`config.mk`:
```
export PLATFORM = ihp-sg13g2
export DESIGN_NAME = sensor_scheduler
export DESIGN_NICKNAME = d
export VERILOG_FILES = /design/src/rtl/sensor_scheduler.sv
export SDC_FILE = /design/constraint.sdc
export NUM_CORES = 1
export LEC_CHECK = 0
export BUFFER_PORTS_ARGS = -buffer_cell sg13g2_buf_2
export CORE_MARGIN = 35
export CORE_UTILIZATION = 45
export CTS_BUF_LIST = sg13g2_buf_16
export DETAILED_ROUTE_END_ITERATION = 16
export PLACE_DENSITY = 0.67
export SKIP_LAST_GASP = 1
export SLEW_MARGIN = 10
export SYNTH_ARGS = -nofsm -noshare
export SYNTH_HDL_FRONTEND = slang
export SYNTH_SLANG_ARGS = --single-unit
```
`constraint.sdc`:
```
create_clock -name clock -period 4.5 [get_ports clock]
set_clock_uncertainty 0.15 [all_clocks]
set_input_delay 0.9 -clock clock [delete_from_list [all_inputs] [get_ports clock]]
set_output_delay 0.9 -clock clock [all_outputs]
set_load 0.02 [all_outputs]
```
`src/rtl/sensor_scheduler.sv`:
```
// Shares one sensor decoder between buffered one-shot host requests and a periodic
// continuous-monitoring poll, with a per-job timeout and a held response port.
module sensor_scheduler #(
   parameter int POLL_PERIOD    = 50_000_000,
   parameter int TIMEOUT_CYCLES = 100_000_000
) (
   input  logic        clock,
   input  logic        reset_n,
   input  logic        host_valid,
   input  logic [7:0]  host_request,
   input  logic [31:0] host_device,
   output logic        host_ready,
   output logic        sd_enable,
   output logic [7:0]  sd_request,
   output logic [31:0] sd_device,
   input  logic        sd_finished,
   input  logic [7:0]  sd_data,
   output logic        rsp_valid,
   input  logic        rsp_ready,
   output logic [7:0]  rsp_code,
   output logic [7:0]  rsp_data,
   output logic        cont_active
);

   localparam int PW = (POLL_PERIOD > 1) ? $clog2(POLL_PERIOD) : 1;
   localparam int TW = (TIMEOUT_CYCLES > 1) ? $clog2(TIMEOUT_CYCLES) : 1;
   localparam logic [PW-1:0] POLL_LAST = PW'(POLL_PERIOD - 1);
   localparam logic [PW-1:0] POLL_ONE  = PW'(1);
   localparam logic [TW-1:0] TMO_LAST  = TW'(TIMEOUT_CYCLES - 1);
   localparam logic [TW-1:0] TMO_ONE   = TW'(1);

   localparam logic [1:0] IDLE    = 2'd0;
   localparam logic [1:0] BUSY    = 2'd1;
   localparam logic [1:0] RESPOND = 2'd2;

   localparam logic [7:0] CODE_START_T = 8'h03;
   localparam logic [7:0] CODE_START_H = 8'h04;
   localparam logic [7:0] CODE_STOP_T  = 8'h05;
   localparam logic [7:0] CODE_STOP_H  = 8'h06;
   localparam logic [7:0] CODE_TIMEOUT = 8'hFF;

   logic [1:0]    state_r;
   logic [7:0]    buf_code_r;
   logic [31:0]   buf_device_r;
   logic [7:0]    tag_r;
   logic [7:0]    cont_code_r;
   logic [31:0]   cont_device_r;
   logic          poll_pending_r;
   logic [PW-1:0] poll_cnt_r;
   logic [TW-1:0] tmo_cnt_r;

   logic          is_local_s;
   logic          take_host_s;
   logic          take_poll_s;
   logic          start_s;
   logic          stop_s;
   logic          poll_wrap_s;
   logic [7:0]    poll_code_s;

   // Dispatch decisions made from IDLE; a full host buffer always beats a pending poll.
   always_comb begin
      is_local_s  = 1'b0;
      poll_code_s = 8'h01;
      case (buf_code_r)
         CODE_START_T, CODE_START_H, CODE_STOP_T, CODE_STOP_H: is_local_s = 1'b1;
         default:                                             is_local_s = 1'b0;
      endcase
      take_host_s = (state_r == IDLE) && !host_ready;
      take_poll_s = (state_r == IDLE) && host_ready && poll_pending_r;
      start_s     = take_host_s && ((buf_code_r == CODE_START_T) || (buf_code_r == CODE_START_H));
      stop_s      = take_host_s &&
                    (((buf_code_r == CODE_STOP_T) && (cont_code_r == CODE_START_T)) ||
                     ((buf_code_r == CODE_STOP_H) && (cont_code_r == CODE_START_H)));
      poll_wrap_s = cont_active && (poll_cnt_r == POLL_LAST);
      if (cont_code_r == CODE_START_H) begin
         poll_code_s = 8'h02;
      end else begin
         poll_code_s = 8'h01;
      end
   end

   // One-entry host buffer; host_ready doubles as the "buffer empty" flag.
   always_ff @(posedge clock or negedge reset_n) begin
      if (!reset_n) begin
         host_ready   <= 1'b1;
         buf_code_r   <= 8'h00;
         buf_device_r <= 32'h0000_0000;
      end else if (take_host_s) begin
         host_ready <= 1'b1;
      end else if (host_valid && host_ready) begin
         host_ready   <= 1'b0;
         buf_code_r   <= host_request;
         buf_device_r <= host_device;
      end
   end

   // Continuous job registers and poll timer; a timer wrap outranks a poll dispatch clearing the flag.
   always_ff @(posedge clock or negedge reset_n) begin
      if (!reset_n) begin
         cont_active    <= 1'b0;
         cont_code_r    <= 8'h00;
         cont_device_r  <= 32'h0000_0000;
         poll_pending_r <= 1'b0;
         poll_cnt_r     <= '0;
      end else if (start_s) begin
         cont_active    <= 1'b1;
         cont_code_r    <= buf_code_r;
         cont_device_r  <= buf_device_r;
         poll_pending_r <= 1'b1;
         poll_cnt_r     <= '0;
      end else if (stop_s) begin
         cont_active    <= 1'b0;
         poll_pending_r <= 1'b0;
         poll_cnt_r     <= '0;
      end else begin
         if (!cont_active || poll_wrap_s) begin
            poll_cnt_r <= '0;
         end else begin
            poll_cnt_r <= poll_cnt_r + POLL_ONE;
         end
         if (poll_wrap_s) begin
            poll_pending_r <= 1'b1;
         end else if (take_poll_s) begin
            poll_pending_r <= 1'b0;
         end
      end
   end

   // Job sequencer: issue to the decoder, supervise the timeout, hold the response until accepted.
   always_ff @(posedge clock or negedge reset_n) begin
      if (!reset_n) begin
         state_r    <= IDLE;
         tag_r      <= 8'h00;
         tmo_cnt_r  <= '0;
         sd_enable  <= 1'b0;
         sd_request <= 8'h00;
         sd_device  <= 32'h0000_0000;
         rsp_valid  <= 1'b0;
         rsp_code   <= 8'h00;
         rsp_data   <= 8'h00;
      end else begin
         case (state_r)
            IDLE: begin
               if (take_host_s && is_local_s) begin
                  rsp_code  <= buf_code_r;
                  rsp_data  <= 8'h00;
                  rsp_valid <= 1'b1;
                  state_r   <= RESPOND;
               end else if (take_host_s) begin
                  sd_request <= buf_code_r;
                  sd_device  <= buf_device_r;
                  tag_r      <= buf_code_r;
                  sd_enable  <= 1'b1;
                  tmo_cnt_r  <= '0;
                  state_r    <= BUSY;
               end else if (take_poll_s) begin
                  sd_request <= poll_code_s;
                  sd_device  <= cont_device_r;
                  tag_r      <= cont_code_r;
                  sd_enable  <= 1'b1;
                  tmo_cnt_r  <= '0;
                  state_r    <= BUSY;
               end
            end
            BUSY: begin
               if (sd_finished) begin
                  rsp_code  <= tag_r;
                  rsp_data  <= sd_data;
                  rsp_valid <= 1'b1;
                  sd_enable <= 1'b0;
                  state_r   <= RESPOND;
               end else if (tmo_cnt_r == TMO_LAST) begin
                  rsp_code  <= CODE_TIMEOUT;
                  rsp_data  <= sd_request;
                  rsp_valid <= 1'b1;
                  sd_enable <= 1'b0;
                  state_r   <= RESPOND;
               end else begin
                  tmo_cnt_r <= tmo_cnt_r + TMO_ONE;
               end
            end
            RESPOND: begin
               if (rsp_ready) begin
                  rsp_valid <= 1'b0;
                  state_r   <= IDLE;
               end
            end
            default: begin
               sd_enable <= 1'b0;
               rsp_valid <= 1'b0;
               state_r   <= IDLE;
            end
         endcase
      end
   end

endmodule

```
==> impl_metrics.toml, run 1 <==
[placement]
place.gp.congestion = 0.494
placed_area_um2 = 17900
port_buffers = 112
place_hpwl_mm = 23.3

[clock_network]
cts_root_buf = "buf_16"
h-tree-depth = 2
clock_latency_ns = 0.25
cts_tree = "built"
cts_buffers = 31
cts_resized = 0
cts_hold_buf = 0
cts.sinks = 204
path_clk_slew_ns = 0.02
postCtsSetupBuffers = 0
clockBufferDepth = 3

[yosys]
yosysSeqAreaShare_pct = 59.0
synth.net_count = 844
synth-simple-area-share_pct = 12.3
synth_ff_type = "dfrbpq_1"
netlist_area_um2 = 16900
avgSynthCellArea_um2 = 21.4
synth_warnings = 1
synth-seq-cells = 204
synthMuxAreaShare_pct = 15.6
ys_types = 34
synth_cells = 791
yosys.area_share.xor_xnor_pct = 3.77
synth_comb_area_leader = "multiplexers"
synth_compound_area_share_pct = 4.50

[sta]
period_minus_slack_ns = 2.22
period_share_pct = 49.3
relSlewSlack_pct = 78.2
hold_violations = 0
worst_pin_slew_ns = 0.547
whs_ns = 0.132
fanout_violations = 0
setup_viol = 0
setup_tns_ns = 0
clock.fmax_ghz = 0.451
rsz0062_at_grt = "false"
report.final.slew_viol_count = 0

[drt]
finalWirelength_mm = 30.0
wl_metal2_mm = 17.1
ant_nets = 0
drt_iter0_markers = 226
drc_errors = 0
wl_per_cell_um = 31.2
via_count = 6047
drtPass1Iterations = 4
wl_metal3_mm = 12.6
post_drt_via_cell_ratio = 6.31
dr_wl_metal4_um = 315

[layout]
diodes = 0
syn2layout_area_growth_pct = 14.7
nNetsFinal = 1011
stdcell_area_um2 = 19400
drive_gt1_share_pct = 16.4

[floorplanning]
dieArea_um2 = 69700
die_w_um = 264
dieHeight_um = 264
rows = 50
ios = 113
initial_utilization_pct = 46.2
design.core.area_um2 = 36700
taps = 0

[global_route]
grt_pass1_wl_mm = 45.8
grt_pass1_vias = 6525
grt_usage_pct = 5.61
grt_max_degree = 9
gr-total-overflow = 0
antenna_found_initial = 0

[flow_run]
drv_cap = 0

[setup_path]
start_kind = "flop"
worstSetupPathType = "flop to flop"
worstPathMaxFanout = 8
crit_required_ns = 4.48
cp_data_arrival_time_ns = 2.19
end_kind = "flop"

[power_and_ir_drop]
p_per_area_nw_per_um2 = 326
vdd_drop_max_mv = 4.34
p_leak_nw = 1210

[outcome]
status = "finished, final reports clean"

[hold_path]
hp-class = "flop to flop"
## metrics by stage
stage | setup slack, ns | util (%) | instances | total power [W]
final | 2.28 | 53.0 | 959 | 0.00633
after global routing | 2.07 | 53.0 | 959 | 0.00660
after CTS | 2.23 | 53.0 | 959 | 0.00638
after detailed placement | 2.20 | 48.9 | 925 | 0.00478
after global placement | 2.22 | 48.9 | 925 | 0.00476
after floorplan | 2.75 | - | 791 | 0.00437
## sequential cells by signal (all words and copies together), names as in the netlist
| name | count |
|---|---|
| tag_r | 8 |
| rsp_data | 8 |
| sd_device | 32 |
| sd_enable | 1 |
| host_ready | 1 |
| tmo_cnt_r | 27 |
| cont_device_r | 32 |
| poll_pending_r | 1 |
| state_r | 2 |
| cont_code_r | 8 |
| rsp_valid | 1 |
| sd_request | 8 |
| buf_code_r | 8 |
| rsp_code | 8 |
| cont_active | 1 |
| buf_device_r | 32 |
| poll_cnt_r | 26 |
## critical path: stages, from the launching register on
cell	delay [ns]
dfrbpq_1	0.23
nor4_1	0.23
nand2_1	0.11
o21ai_1	0.35
nand2_1	0.40
buf_1	0.22
buf_1	0.23
mux2_1	0.18
## logic make-up (layout without fill, tap and decap cells)
group           count (synthesis)  in the layout
xor+xnor                       44             44
compound gates                 75             75
buf+inv                        97            265
flops                         204            204
mux                           146            146
simple gates                  225            225
## layer usage
metal | vias to the layer above | GRT usage (%) | share of wire (%)
Metal4 | 0 | 0.00614 | 1.1
Metal5 | - | 0 | 0
Metal1 | 3236 | - | -
Metal3 | 72 | 8.62 | 42
Metal2 | 2739 | 14.4 | 57
## worst paths after layout
check	startpoint	end	slack, ns	cells past startpoint
worst min register to register	tag_r[6]$_DFFE_PN0P_	tag_r[6]$_DFFE_PN0P_	0.13	2
worst max-delay path	buf_code_r[7]$_DFFE_PN0P_	sd_device[3]$_DFFE_PN0P_	2.28	7
min in group asynchronous	reset_n	buf_code_r[4]$_DFFE_PN0P_	0.76	1
worst min-delay path	tag_r[6]$_DFFE_PN0P_	tag_r[6]$_DFFE_PN0P_	0.13	2
max in group asynchronous	reset_n	sd_device[29]$_DFFE_PN0P_	2.47	5
worst max register to register	buf_code_r[7]$_DFFE_PN0P_	sd_device[3]$_DFFE_PN0P_	2.28	7
## area by class of cell
class	count	area, µm²
Inverter	42	229
Clock buffer	33	1500
Fill cell	1913	17200
Sequential cell	204	9990
Timing Repair Buffer	189	1570
Clock inverter	1	10.9
Multi-Input combinational cell	490	6140
## cells in the mapped netlist (all sizes together) (19+ instances only)
library cell	count	area share, %
mux2	146	16
nor2	61	2.6
o21ai	23	1.2
inv	42	1.3
buf	55	3.5
a21oi	19	1.0
dfrbpq	204	59
nand3	32	1.7
a22oi	21	1.3
xnor2	33	2.8
nand2	34	1.5
## power by group
group	switching, W	internal (W)	total (W)
Combinational	0.000690	0.000696	0.00139
Clock	0.000524	0.00107	0.00159
Sequential	0.000214	0.00314	0.00335
## cells in the final DEF, fill, tap and decap left out
cell type  count
a21o_1        11
a21oi_1       19
a221oi_1       1
a22oi_1       21
and2_1        10
and3_1         5
and3_2         1
and4_1        10
and4_2         6
buf_1         77
buf_16        33
buf_2        112
dfrbpq_1     204
inv_1         42
inv_4          1
mux2_1       146
nand2_1       33
nand2_2        1
nand2b_1       4
nand3_1       32
nand3b_1       1
nand4_1        9
nor2_1        60
nor2_2         1
nor2b_1       12
nor3_1        17
nor4_1        15
nor4_2         2
o21ai_1       23
or2_1          2
or3_1          2
or4_1          2
xnor2_1       33
xor2_1        11
No activity file was read; power rests on OpenSTA's default activity.
==> run 2, diff against run 1 <==
clock period = 2.1 ns   (was 4.5 ns; I/O delays follow)
==> impl_metrics.toml, run 2 (same netlist as run 1, synthesis figures left out) <==
[sta]
rsz0062_at_grt = "false"
report.final.slew_viol_count = 0
relSlewSlack_pct = 86.0
period_share_pct = 86.2
hold_violations = 0
clock.fmax_ghz = 0.553
fin_ws_ns = 0.291
period_minus_slack_ns = 1.81
fanout_violations = 0
worst_pin_slew_ns = 0.350
setup_tns_ns = 0
setup_viol = 0

[floorplanning]
die_w_um = 264
initial_utilization_pct = 46.2
design.core.area_um2 = 36700
ios = 113
taps = 0
rows = 50
dieHeight_um = 264
dieArea_um2 = 69700

[clock_network]
cts_root_buf = "buf_16"
cts.sinks = 204
cts_resized = 0
cts_buffers = 31
clock_latency_ns = 0.25
path_clk_slew_ns = 0.02
postCtsSetupBuffers = 0
cts_tree = "built"
cts_hold_buf = 0
h-tree-depth = 2
clockBufferDepth = 3

[layout]
diodes = 0
largestRegisters = "buf_device_r (32), cont_device_r (32), sd_device (32)"
final_common_cell = "dfrbpq_1"
drive_gt1_share_pct = 16.9
syn2layout_area_growth_pct = 15.7
final_cell_mix = "dfrbpq_1, mux2_1, buf_2, buf_1, nor2_1"
nNetsFinal = 1029
multiInputGateArea_um2 = 6140
fill_cells = 1915
seqCellArea_um2 = 9990

[global_route]
grt_pass1_vias = 6613
use_metal2_pct = 14.3
grtUsagemetal3_pct = 9.13
grt_usage_pct = 5.73
antenna_found_initial = 0
top_usage_layer = "Metal2"
grt_max_degree = 9
grt_pass1_wl_mm = 46.7
gr-total-overflow = 0
metal4_usage_pct = 0

[outcome]
status = "finished, final reports clean"

[setup_path]
crit_required_ns = 2.08
worstSetupPathType = "flop to flop"
worstPathMaxFanout = 8
end_kind = "flop"
start_kind = "flop"
cp_data_arrival_time_ns = 1.79

[power_and_ir_drop]
power_switching_share_pct = 22.7
p_comb_share_pct = 22.3
p_leak_nw = 1200
p_int_w = 0.0106
p_switching_w = 0.00310
vdd_drop_max_mv = 6.40
power_frac_clock_pct = 25.0
seqPwrFrac_pct = 52.7
p_per_area_nw_per_um2 = 697

[drt]
finalWirelength_mm = 30.7
drc_errors = 0
drtPass1Iterations = 4
drt_iter0_markers = 224
post_drt_via_cell_ratio = 6.30
ant_nets = 0
wl_per_cell_um = 31.4
via_count = 6156

[hold_path]
hp-class = "flop to flop"

[placement]
place.gp.congestion = 0.493
place_ws_ns = 0.348
place_hpwl_mm = 23.9
port_buffers = 112

[flow_run]
drv_cap = 0
[run 2: cell count changes in the layout (fill, tap and decap cells not counted)]
| cell | change |
|---|---|
| buf_1 | +10 |
| buf_2 | +5 |
| buf_4 | +3 |
[run 2: critical path, cell delays in order (launching register included)]
cell,delay [ns]
dfrbpq_1,0.22
nor2_1,0.15
and2_1,0.18
buf_1,0.18
o21ai_1,0.09
buf_1,0.16
and2_1,0.21
buf_1,0.17
a22oi_1,0.12
inv_1,0.06
[run 2: metal layers]
metal	up-vias	part of all wire, %	routed length (µm)
Metal1	3271	-	-
Metal2	2833	55	17000
Metal3	52	43	13300
Metal4	0	1.1	343
Metal5	-	0	0
[run 2: power groups by stage]
stage                     clock network [W]  registers, W  logic, W
after floorplan                           0       0.00728   0.00208
after global placement                    0       0.00724   0.00305
after detailed placement                  0       0.00725   0.00309
after CTS                           0.00345       0.00721   0.00311
after global routing                0.00359       0.00729   0.00335
final                               0.00342       0.00720   0.00305
[run 2: stage by stage]
step	power [W]	area [µm²]	hold WS, ns	util, %	cells
final	0.0137	19600	0.132	53.5	977
after global routing	0.0142	19600	0.152	53.5	977
after CTS	0.0138	19600	0.137	53.5	977
after detailed placement	0.0103	18100	0.130	49.4	943
after global placement	0.0103	18100	0.126	49.4	943
after floorplan	0.00936	16900	0.113	-	791
[run 2: path summary, 6_finish.rpt]
path,start,end,slack (ns),cells past startpoint
worst max-delay path,state_r[1]$_DFFE_PN0P_,sd_request[4]$_DFFE_PN0P_,0.29,9
worst min-delay path,rsp_data[3]$_DFFE_PN0P_,rsp_data[3]$_DFFE_PN0P_,0.13,2
worst max register to register,state_r[1]$_DFFE_PN0P_,sd_request[4]$_DFFE_PN0P_,0.29,9
worst min register to register,rsp_data[3]$_DFFE_PN0P_,rsp_data[3]$_DFFE_PN0P_,0.13,2
max in group asynchronous,reset_n,poll_cnt_r[0]$_DFF_PN0_,0.94,4
min in group asynchronous,reset_n,cont_device_r[28]$_DFFE_PN0P_,0.44,2
[run 2: final cells by class]
type,instances,area share (%)
Clock buffer,33,7.64
Clock inverter,1,0.0555
Inverter,42,1.17
Multi-Input combinational cell,490,31.3
Sequential cell,204,51.0
Timing Repair Buffer,207,8.86
==> run 3, diff against run 2 <==
clock period = 1.8 ns   (was 2.1 ns; I/O delays follow)
==> impl_metrics.toml, run 3 (same netlist as run 1, synthesis figures left out) <==
[outcome]
status = "finished, final reports clean"

[layout]
largestRegisters = "buf_device_r (32), cont_device_r (32), sd_device (32)"
diodes = 0
drive_gt1_share_pct = 19.0
stdcell_area_um2 = 19800
final_cell_mix = "dfrbpq_1, mux2_1, buf_2, buf_1, nor2_1"
fin_cells = 998
nNetsFinal = 1050
syn2layout_area_growth_pct = 17.0
final_common_cell = "dfrbpq_1"

[global_route]
grt_usage_pct = 5.72
grt_pass1_wl_mm = 46.8
grt_max_degree = 9
gr-total-overflow = 0
grt_pass1_vias = 6632
antenna_found_initial = 0

[sta]
setup_viol = 0
period_minus_slack_ns = 1.70
hold_violations = 0
rsz0062_at_grt = "true"
worst_pin_slew_ns = 0.279
relSlewSlack_pct = 88.9
fanout_violations = 0
period_share_pct = 94.4
report.final.slew_viol_count = 0
clock.fmax_ghz = 0.588

[setup_path]
cp_data_arrival_time_ns = 1.68
end_kind = "flop"
worstSetupPathType = "flop to flop"
crit_required_ns = 1.78
worstPathMaxFanout = 6
start_kind = "flop"

[clock_network]
path_clk_slew_ns = 0.02
cts_hold_buf = 0
h-tree-depth = 2
cts.sinks = 204
cts_buffers = 31
clock_latency_ns = 0.25
clockBufferDepth = 3
cts_tree = "built"
cts_root_buf = "buf_16"

[drt]
drtPass1Iterations = 4
wl_per_cell_um = 30.9
post_drt_via_cell_ratio = 6.21
ant_nets = 0
finalWirelength_mm = 30.8
drc_errors = 0
drt_iter0_markers = 286
via_count = 6198

[power_and_ir_drop]
power_frac_clock_pct = 25.0
p_switching_w = 0.00365
p_comb_share_pct = 22.7
p_int_w = 0.0124
p_per_area_nw_per_um2 = 809
power_switching_share_pct = 22.8
power_w = 0.0160
p_leak_nw = 1190
seqPwrFrac_pct = 52.3
vdd_drop_max_mv = 10.7

[floorplanning]
taps = 0
rows = 50
dieHeight_um = 264
initial_utilization_pct = 46.2
ios = 113
dieArea_um2 = 69700
die_w_um = 264
design.core.area_um2 = 36700

[hold_path]
hp-class = "input port to flop"

[placement]
place_hpwl_mm = 24.0
placed_area_um2 = 18300
dp_cells = 964
place.gp.congestion = 0.493
port_buffers = 112

[flow_run]
drv_cap = 0
-- run 3: final timing paths --
path / start / end / slack (ns) / cells past startpoint
setup / recovery: tmo_cnt_r[15]$_DFFE_PN0P_ / tmo_cnt_r[25]$_DFFE_PN0P_ / 0.10 / 7
hold / removal: host_request[0] / buf_code_r[0]$_DFFE_PN0P_ / 0.13 / 3
setup reg to reg: tmo_cnt_r[15]$_DFFE_PN0P_ / tmo_cnt_r[25]$_DFFE_PN0P_ / 0.10 / 7
hold reg to reg: rsp_data[1]$_DFFE_PN0P_ / rsp_data[1]$_DFFE_PN0P_ / 0.14 / 2
max in group asynchronous: reset_n / sd_device[0]$_DFFE_PN0P_ / 0.73 / 3
min in group asynchronous: reset_n / host_ready$_DFFE_PN1P_ / 0.24 / 1
-- run 3: critical path, stage by stage, from the launching register on --
cell	delay, ns
dfrbpq_1	0.22
and4_2	0.21
nand4_1	0.20
or4_1	0.26
a221oi_1	0.20
buf_2	0.16
a21o_1	0.09
a21o_1	0.10
-- run 3: layout make-up --
class                   count  area, µm²
clock buffers              33       1500
repair buffers            228       1950
clock inverters             1       10.9
flip-flops and latches    204       9990
fillers                  1920      16800
inverters                  42        229
multi-input cells         490       6150
-- run 3: metrics by stage --
stage / utilization, % / setup slack (ns) / TNS [ns] / hold slack, ns
3_5_place_dp: 49.9 / 0.0926 / 0 / 0.130
6_report: 54.1 / 0.100 / 0 / 0.127
5_1_grt: 54.1 / -0.00501 / -0.00501 / 0.117
2_1_floorplan: - / 0.203 / 0 / 0.113
4_1_cts: 54.1 / 0.0928 / 0 / 0.105
3_3_place_gp: 49.9 / 0.153 / 0 / 0.125
-- run 3: what timing repair did --
item / in CTS / in global routing
setup buffers: 0 / 0
resized for setup: 0 / 3
endpoints found under the setup margin: 0 / 16
-- run 3: per-layer routing --
metal / routed length [µm] / GRT usage [%]
Metal5: 0 / 0
Metal2: 17400 / 14.4
Metal3: 13100 / 8.97
Metal4: 330 / 0.0307
-- run 3: power groups by stage --
stage / Clock [W] / Combinational (W) / Sequential (W)
after CTS: 0.00404 / 0.00369 / 0.00839
after global routing: 0.00419 / 0.00397 / 0.00849
after floorplan: 0 / 0.00243 / 0.00849
after detailed placement: 0 / 0.00368 / 0.00843
final: 0.00401 / 0.00365 / 0.00838
after global placement: 0 / 0.00364 / 0.00841
